**src/rtl/sbit_monitor.sv**
```systemverilog
// Per-VFAT S-bit monitor: armed one-shot capture of the first hit word with hit-to-L1A BX delay,
// plus saturating hit-BX and alignment-loss counters.
module sbit_monitor #(
    parameter int unsigned MXSBITS  = 64,
    parameter int unsigned CNT_BITS = 32,
    parameter int unsigned DLY_BITS = 12
) (
    input  logic                clock,
    input  logic                reset_n,
    input  logic [MXSBITS-1:0]  sbits,
    input  logic                sof_is_aligned,
    input  logic                arm,
    input  logic                clear,
    input  logic                l1a,
    output logic                armed,
    output logic                valid,
    output logic [MXSBITS-1:0]  snap_sbits,
    output logic [DLY_BITS-1:0] snap_delay,
    output logic                snap_l1a_seen,
    output logic [CNT_BITS-1:0] hit_bx_count,
    output logic [15:0]         align_loss_count
);

    typedef enum logic [1:0] {
        IDLE     = 2'd0,
        ARMED    = 2'd1,
        WAIT_L1A = 2'd2,
        DONE     = 2'd3
    } state_t;

    localparam logic [DLY_BITS-1:0] DMAX    = '1;
    localparam logic [DLY_BITS-1:0] DLY_ONE = DLY_BITS'(1);
    localparam logic [CNT_BITS-1:0] CNT_ONE = CNT_BITS'(1);

    state_t              state;
    logic [DLY_BITS-1:0] delay;
    logic                aligned_q;
    logic                hit;
    logic                align_fall;

    assign hit        = sof_is_aligned & (|sbits);
    assign align_fall = aligned_q & ~sof_is_aligned;

    // delay holds (edges since hit) - 1, so timeout fires at hit edge + DMAX with delay == DMAX-1.
    always_ff @(posedge clock or negedge reset_n) begin
        if (!reset_n) begin
            state         <= IDLE;
            armed         <= 1'b0;
            valid         <= 1'b0;
            delay         <= '0;
            snap_sbits    <= '0;
            snap_delay    <= '0;
            snap_l1a_seen <= 1'b0;
        end else begin
            case (state)
                IDLE: begin
                    if (arm) begin
                        state <= ARMED;
                        armed <= 1'b1;
                    end
                end
                ARMED: begin
                    if (hit) begin
                        snap_sbits <= sbits;
                        snap_delay <= '0;
                        delay      <= '0;
                        if (l1a) begin
                            snap_l1a_seen <= 1'b1;
                            state         <= DONE;
                            armed         <= 1'b0;
                            valid         <= 1'b1;
                        end else begin
                            snap_l1a_seen <= 1'b0;
                            state         <= WAIT_L1A;
                        end
                    end
                end
                WAIT_L1A: begin
                    if (l1a) begin
                        snap_l1a_seen <= 1'b1;
                        snap_delay    <= delay + DLY_ONE;
                        state         <= DONE;
                        armed         <= 1'b0;
                        valid         <= 1'b1;
                    end else if (delay == DMAX - DLY_ONE) begin
                        snap_l1a_seen <= 1'b0;
                        snap_delay    <= DMAX;
                        state         <= DONE;
                        armed         <= 1'b0;
                        valid         <= 1'b1;
                    end else begin
                        delay <= delay + DLY_ONE;
                    end
                end
                DONE: begin
                    if (arm) begin
                        state <= ARMED;
                        armed <= 1'b1;
                        valid <= 1'b0;
                    end
                end
                default: begin
                    state <= IDLE;
                    armed <= 1'b0;
                    valid <= 1'b0;
                end
            endcase
        end
    end

    always_ff @(posedge clock or negedge reset_n) begin
        if (!reset_n) begin
            aligned_q        <= 1'b0;
            hit_bx_count     <= '0;
            align_loss_count <= '0;
        end else begin
            aligned_q <= sof_is_aligned;
            if (clear) begin
                hit_bx_count     <= '0;
                align_loss_count <= '0;
            end else begin
                if (hit && (hit_bx_count != '1))
                    hit_bx_count <= hit_bx_count + CNT_ONE;
                if (align_fall && (align_loss_count != '1))
                    align_loss_count <= align_loss_count + 16'd1;
            end
        end
    end

endmodule

```
**config.mk**
```make
export PLATFORM = asap7
export DESIGN_NAME = sbit_monitor
export DESIGN_NICKNAME = d
export VERILOG_FILES = /design/src/rtl/sbit_monitor.sv
export SDC_FILE = /design/constraint.sdc
export NUM_CORES = 1
export LEC_CHECK = 0
export BUFFER_PORTS_ARGS = -buffer_cell BUFx2_ASAP7_75t_R
export CAP_MARGIN = 20
export CORE_UTILIZATION = 55
export CORNER = BC
export DETAILED_ROUTE_END_ITERATION = 6
export PLACE_DENSITY = 0.81
export SLEW_MARGIN = 20
export SYNTH_ARGS = -nofsm -noshare
export SYNTH_HDL_FRONTEND = slang
export SYNTH_SLANG_ARGS = --single-unit
```
**constraint.sdc**
```tcl
# times in ps, capacitances in fF
create_clock -name clock -period 290 [get_ports clock]
set_input_delay 87 -clock clock [delete_from_list [all_inputs] [get_ports clock]]
set_output_delay 87 -clock clock [all_outputs]
set_load 1 [all_outputs]
```
==> Word level (Yosys, flattened, before mapping) <==
Cells that the tools add are included.
{ "word_totals": {"ff_bits": 142, "word_cells": 77} }
{ "classes": {"add_sub_neg": 3, "n_eq_ne": 13, "muxes": 33, "bitwise_logic": 3, "n_reduce_logical": 15} }
{ "ops": {"columns": ["cell", "n"], "rows": [
  ["2-to-1 mux 32 bit", 2],
  ["OR reduction 64 bit", 1],
  ["2-to-1 mux 12 bit", 5],
  ["case mux 12 bit (2 select lines)", 2],
  ["adder 32 x 1 -> 32 bit (second input constant)", 1],
  ["2-to-1 mux 16 bit", 2],
  ["!= test 32 bit (second input constant)", 1],
  ["adder 16 x 1 -> 16 bit (second input constant)", 1],
  ["!= test 16 bit (second input constant)", 1],
  ["2-to-1 mux 1 bit", 14],
  ["adder 12 x 1 -> 12 bit (second input constant)", 1],
  ["equality test 12 bit (second input constant)", 1],
  ["!= test 2 bit (second input constant)", 5],
  ["2-to-1 mux 2 bit", 4],
  ["AND reduction 4 bit", 2],
  ["case mux 1 bit (3 select lines)", 2],
  ["case mux 2 bit (3 select lines)", 1],
  ["AND reduction 3 bit", 2],
  ["nonzero test 2 bit", 3],
  ["AND reduction 5 bit", 1],
  ["equality test 2 bit (second input constant)", 2],
  ["!= test 3 bit (second input constant)", 1],
  ["nonzero test 3 bit", 1],
  ["AND 1 bit", 2],
  ["8 further kinds", 9]
]} }

==> Logic depth before layout (Yosys ltp) <==
Gate-level depths: netlist (run 1).
{ "depth": {"depth_word": 5, "mapped_depth": 8, "mapped_depth_nobuf": 6} }

==> Worst setup path after synthesis (run 1) <==
No wires, ideal clock.
{ "synth_timing": {"path_kind": "input to register", "start": "input sbits[5]", "end": "register snap_l1a_seen", "setup_ps": 14.8, "t_arrival_ps": 257.2, "setup_slack_ps": 18.0, "path_stages": 8, "path_buffers": 2, "path_cell_list": "OR4x1 -> OR5x1 -> NOR3x1 -> AO21x1 -> BUFx2 -> BUFx2 -> AO21x1 -> AO22x1"} }
{ "synth_between": {"elab_chain_cells": 4} }
{ "synth_lines": {"columns": ["item", "line", "source"], "rows": [
  ["start: declaration", "10", "input logic [MXSBITS-1:0] sbits,"],
  ["OR reduction 64 bit", "41", "assign hit = sof_is_aligned & (|sbits);"],
  ["AND 1 bit", "41", null],
  ["!= test 2 bit (no source line)", null, null],
  ["AND reduction 3 bit (no source line)", null, null],
  ["end signal: assignment", "53", "snap_l1a_seen <= 1'b0;"],
  ["end signal: assignment", "68", "snap_l1a_seen <= 1'b1;"],
  ["end signal: assignment", "73", "snap_l1a_seen <= 1'b0;"],
  ["end: declaration", "19", "output logic snap_l1a_seen,"]
]} }
No other way between the ends.
A chain may end at the register's enable or synchronous reset.

==> Worst setup path in the final report (run 1) <==
{ "layout_timing": {"start": "register hit_bx_count[1]", "end": "register hit_bx_count[11]"} }
{ "layout_between": {"elab_chain_cells": 3} }
{ "layout_lines": {"columns": ["item", "line", "source"], "rows": [
  ["start: declaration", "20", "output logic [CNT_BITS-1:0] hit_bx_count,"],
  ["start signal: assignment", "123", "hit_bx_count <= hit_bx_count + CNT_ONE;"],
  ["adder 32 x 1 -> 32 bit or != test 32 bit (tied branches)", "123, 122", null],
  ["2-to-1 mux 32 bit or logical AND 1 bit (tied branches)", "122", "if (hit && (hit_bx_count != '1))"],
  ["2-to-1 mux 32 bit or nonzero test 2 bit (tied branches)", null, null]
]} }
Several ways; a longest one is shown, not always the timed one. The select of a mux whose other input is x is not followed.

==> results.toml, run 1 <==
[floorplan]
die_x_um = 15.88
pin_count = 197
dieArea_um2 = 252.2
start_util_pct = 55.68
die_h_um = 15.88
placementRows = 51
core-area_um2 = 190.4

[clock_tree]
clk_latency_ps = 62
ctsHtreeMaxLevel = 4
cts_buffer_depth = 2
cts_made_buffers = 17
cts_num_sinks = 142
cts-root-buf = "BUFx4"
cts_tree = "built"
holdBufCountCts = 0
postCtsSetupBuffers = 0
path_clk_slew_ps = 12
ctsResizeCount = 0

[timing]
setup_violations = 0
setup_slack_ps = 9.678
tns_ps = 0
drv_slew = 0
clock.fmax_ghz = 3.567
hold_viol = 0
timing.slew.headroom_pct = 74.45
skew_ps = 4.232
tightest_slew_ps = 81.75
period_needed_ps = 280.3
fin_crit_sh_pct = 96.66
rsz0062_at_grt = "no"

[routing]
num_vias = 8253
vias_per_cell = 6.838
highest_layer = "M5"
drc_errors = 0
drt_pre_antenna_iters = 4
dr_wl_m3_mm = 1.139
wl_per_cell_um = 1.937
m4_length_um = 298
drt_wl_total_mm = 2.338
drtIter0Drc = 161
ant_nets = 0
wl_m2_um = 765

[synthesis]
ys_async_sr_fraction_pct = 100.0
synth-seq-cells = 142
syn_area_um2 = 106.0
synth_common_cells = "DFFASRHQNx1, INVx1, AO21x1"
synth_top_area_share_pct = 50.78
syn_area_per_cell_um2 = 0.1419
synth_ff_type = "DFFASRHQNx1"
synth_cell_types = 32
yosys-top-cells-area = "DFFASRHQNx1, AO21x1, AND2x2, INVx1, OR4x1"
yosysWarnings = 1
synth_cells = 747
synth_top_cell_by_area = "DFFASRHQNx1"
yosysSeqAreaShare_pct = 50.78

[outcome]
outcome = "completed"

[worst_setup_path]
required_ps = 346
critPathArrivalTime_ps = 336
critPathKind = "reg -> reg"
critPathLaunchType = "flop"
critPathCaptureType = "flop"
r2r_setup_slack_ps = 10
critPathMaxFanout = 12

[global_route]
grt_usage_pct = 11.32
grt-ovfl-total = 0
grt_pass1_wl_mm = 3.665
grt_pass1_vias = 7631
grt_max_degree = 46

[place]
dpl.hpwl_mm = 1.800
pre_cts_ws_ps = -1.442
routabilityCongestion = 0.6184
placed_area_um2 = 129.2
portBuffers = 196

[final_layout]
area_growth_pct = 26.97
stdcell_area_um2 = 134.6
drive_gt1_share_pct = 35.38
num_antenna_cells = 0
finalNetCount = 1162

[hold_path]
hold_path.class = "in -> reg"

[power]
p_per_area_nw_per_um2 = 21520
peakVddDrop_uv = 6131
p_leak_nw = 65.04

[job]
maxCapViolations = 0
==> per-stage QoR <==
step                      util [%]  cells  total power, mW  hold slack [ps]
final                        70.70   1207            2.896            30.69
after floorplan                  -    888            1.761            38.86
after detailed placement     67.86   1175            2.135            41.41
after global routing         70.70   1207            2.985            26.46
after CTS                    70.70   1207            2.903            29.22
after global placement       67.86   1175            2.124            40.21
==> kinds of logic after synthesis <==
logic type      synth area share [%]
buf+inv                        8.432
simple gates                   20.99
other cells                  0.04127
flops                          50.78
compound gates                 18.24
xor+xnor                       1.513
==> flip-flops by register name (all words and copies together) (netlist names) <==
| signal | cells |
|---|---|
| snap_delay | 12 |
| aligned_q | 1 |
| hit_bx_count | 32 |
| delay | 12 |
| align_loss_count | 16 |
| armed | 1 |
| valid | 1 |
| state | 2 |
| snap_sbits | 64 |
| snap_l1a_seen | 1 |
==> where the power goes <==
part / leakage (nW) / internal [mW] / total, mW / switching (mW)
Clock: 4.95 / 0.473 / 0.771 / 0.298
Combinational: 44.8 / 0.603 / 1.15 / 0.544
Sequential: 15.3 / 0.889 / 0.978 / 0.0890
Total: 65.0 / 1.96 / 2.90 / 0.931
==> final timing paths <==
check                                                  end                         from  cells past startpoint
min in group asynchronous  align_loss_count[9]$_DFFE_PN0P_                      reset_n                      1
max in group asynchronous     hit_bx_count[26]$_DFFE_PN0P_                      reset_n                      2
min reg2reg                      snap_delay[0]$_DFFE_PN0P_    snap_delay[0]$_DFFE_PN0P_                      1
max reg2reg                   hit_bx_count[11]$_DFFE_PN0P_  hit_bx_count[1]$_DFFE_PN0P_                      7
min                                    aligned_q$_DFF_PN0_               sof_is_aligned                      1
max                           hit_bx_count[11]$_DFFE_PN0P_  hit_bx_count[1]$_DFFE_PN0P_                      7
==> worst max-delay path, cell delays in order (launching register included) <==
cell and delay [ps]:
DFFASRHQNx1 53, OR4x1 43, OR3x1 49, NOR3x2 28, AO211x2 41, BUFx6f 20, OAI21x1 6, OA211x2 26
==> layer usage <==
metal,GRT usage (%),vias up
M6,0,0
M5,3.932,0
M4,4.610,152
M2,24.18,4425
M1,-,3035
M7,0,-
M3,23.06,641
==> cell type report <==
cell class              count  area, µm²
repair buffers            218      16.75
clock inverters             7     0.5686
inverters                 142      6.211
tie cells                 142      6.211
flip-flops and latches    142      53.83
multi-input cells         429      43.20
clock buffers              25      4.841
well taps                 102      2.974
fillers                   978      55.77
==> layout by cell type (no fill, tap or decap), types with 12 or more instances in the layout <==
cell         synthesis  routed
OA211x2             22      22
AND2x2              72      72
TIEHIx1              1     142
BUFx10               0      16
OAI21x1             23      23
AOI211x1            12      12
OR4x1               39      39
AND3x1              18      18
OA21x2              19      19
BUFx3                2      14
OR2x2               14      14
DFFASRHQNx1        142     142
NOR2x1              18      18
AO21x1              85      84
BUFx2               27     196
OR3x1               39      39
INVx1              142     142
NAND2x1             21      21
Power figures use the tool's default switching activity.
==> run 2, diff against run 1 <==
==> constraint.sdc (replaced) <==
# times in ps, capacitances in fF
create_clock -name clock -period 300 [get_ports clock]
set_input_delay 90 -clock clock [delete_from_list [all_inputs] [get_ports clock]]
set_output_delay 90 -clock clock [all_outputs]
set_load 1 [all_outputs]
==> results.toml, run 2 (same netlist as run 1, synthesis figures left out) <==
[outcome]
outcome = "completed"

[worst_setup_path]
critPathArrivalTime_ps = 332
r2r_cells = 7
timing.critical_path.buf_inv = 1
crit_top_cell = "AOI211x1"
path_cells = "OR4x1 -> OR3x1 -> NOR3x2 -> AOI211x1 -> BUFx6f -> AND5x1 -> AOI211x1"
critPathKind = "reg -> reg"
crit_family = "simple AND/OR/NAND/NOR gates"
critPathSlowestCell = "DFFASRHQNx1"
critical-path-max-stage-delay_ps = 56
critPathLaunchType = "flop"
critPathCaptureType = "flop"
required_ps = 347
crit_cells = 7
critPathMaxFanout = 22

[final_layout]
top_register = "snap_sbits"
area_growth_pct = 26.97
final_util_pct = 70.70
multi_input_area_um2 = 43.20
ff_latch_area_um2 = 53.83
finalNetCount = 1164
final_cell_mix = "BUFx2, INVx1, DFFASRHQNx1, TIEHIx1, AO21x1"
n_fill_cell = 1014
largest_reg_flops = 64
layout_commonest_cell = "BUFx2"
drive_gt1_share_pct = 35.50
num_antenna_cells = 0
top_regs = "snap_sbits (64), hit_bx_count (32), align_loss_count (16)"

[power]
p_comb_share_pct = 40.5
p_leak_nw = 64.83
p_per_area_nw_per_um2 = 20450
peakVddDrop_uv = 6476
pwr-share-clk_pct = 25.1
intPower_mw = 1.814
swShare_pct = 34.07
p_sw_mw = 0.9376
seqPwrFrac_pct = 34.4

[clock_tree]
cts_tree = "built"
path_clk_slew_ps = 12
ctsHtreeMaxLevel = 4
cts_made_buffers = 17
holdBufCountCts = 0
cts_buffer_depth = 2
ctsResizeCount = 0
cts_num_sinks = 142
cts-root-buf = "BUFx4"
postCtsSetupBuffers = 0
clk_latency_ps = 63

[place]
portBuffers = 196
dpl.hpwl_mm = 1.839
routabilityCongestion = 0.6008

[routing]
wl_per_cell_um = 1.993
drt_pre_antenna_iters = 4
ant_nets = 0
drc_errors = 0
drtIter0Drc = 156
num_vias = 8228
vias_per_cell = 6.806
drt_wl_total_mm = 2.409

[timing]
rsz0062_at_grt = "no"
period_needed_ps = 285.4
tightest_slew_ps = 84.35
hold_viol = 0
skew_ps = 4.640
tns_ps = 0
fin_crit_sh_pct = 95.12
setup_violations = 0
clock.fmax_ghz = 3.504
drv_slew = 0
timing.slew.headroom_pct = 73.64

[hold_path]
hold_depth = 1
hold_path.class = "in -> reg"

[floorplan]
die_h_um = 15.88
placementRows = 51
start_util_pct = 55.68
core-area_um2 = 190.4
pin_count = 197
die_x_um = 15.88
dieArea_um2 = 252.2

[global_route]
grt_usage_pct = 11.72
grt_pass1_wl_mm = 3.781
grt_pass1_vias = 7823
grt_max_degree = 35
grt-ovfl-total = 0

[job]
maxCapViolations = 0
## run 2: final cells by class
type	count	share of cell area [%]
Clock inverter	14	1.127
Multi-Input combinational cell	429	32.10
Clock buffer	18	2.676
Timing Repair Buffer	220	12.66
Tie cell	142	4.615
Sequential cell	142	40.00
Inverter	142	4.615
Tap cell	102	2.210
## run 2: power by group through the flow
stage | logic (mW) | clock network, mW | registers, mW
5_1_grt | 1.17 | 0.717 | 0.955
6_report | 1.11 | 0.690 | 0.948
3_5_place_dp | 1.11 | 0 | 0.960
3_3_place_gp | 1.10 | 0 | 0.955
2_1_floorplan | 0.754 | 0 | 0.948
4_1_cts | 1.12 | 0.693 | 0.948
## run 2: worst paths after layout
path	end	start	slack (ps)
max in group asynchronous	snap_sbits[2]$_DFFE_PN0P_	reset_n	191
setup / recovery	hit_bx_count[16]$_DFFE_PN0P_	hit_bx_count[0]$_DFFE_PN0P_	15
hold / removal	aligned_q$_DFF_PN0_	sof_is_aligned	32
min in group asynchronous	snap_sbits[45]$_DFFE_PN0P_	reset_n	35
setup reg to reg	hit_bx_count[16]$_DFFE_PN0P_	hit_bx_count[0]$_DFFE_PN0P_	15
hold reg to reg	delay[7]$_DFFE_PN0P_	delay[7]$_DFFE_PN0P_	41
## run 2: layer usage
metal,global-route usage (%),wire length [µm]
M7,0,0
M5,4.508,154
M6,0,0
M4,4.388,300
M3,23.34,1160
M2,25.66,793
## run 2: per-stage QoR
stage | worst slack (ps) | std cells | instance area (µm²) | hold slack, ps | power, mW
after floorplan | 24.96 | 888 | 112.2 | 38.86 | 1.702
after global placement | 6.522 | 1177 | 129.5 | 40.52 | 2.058
after detailed placement | 4.111 | 1177 | 129.5 | 40.51 | 2.070
after CTS | 21.26 | 1209 | 134.6 | 30.49 | 2.758
after global routing | 7.001 | 1209 | 134.6 | 28.23 | 2.839
final | 14.63 | 1209 | 134.6 | 32.15 | 2.752
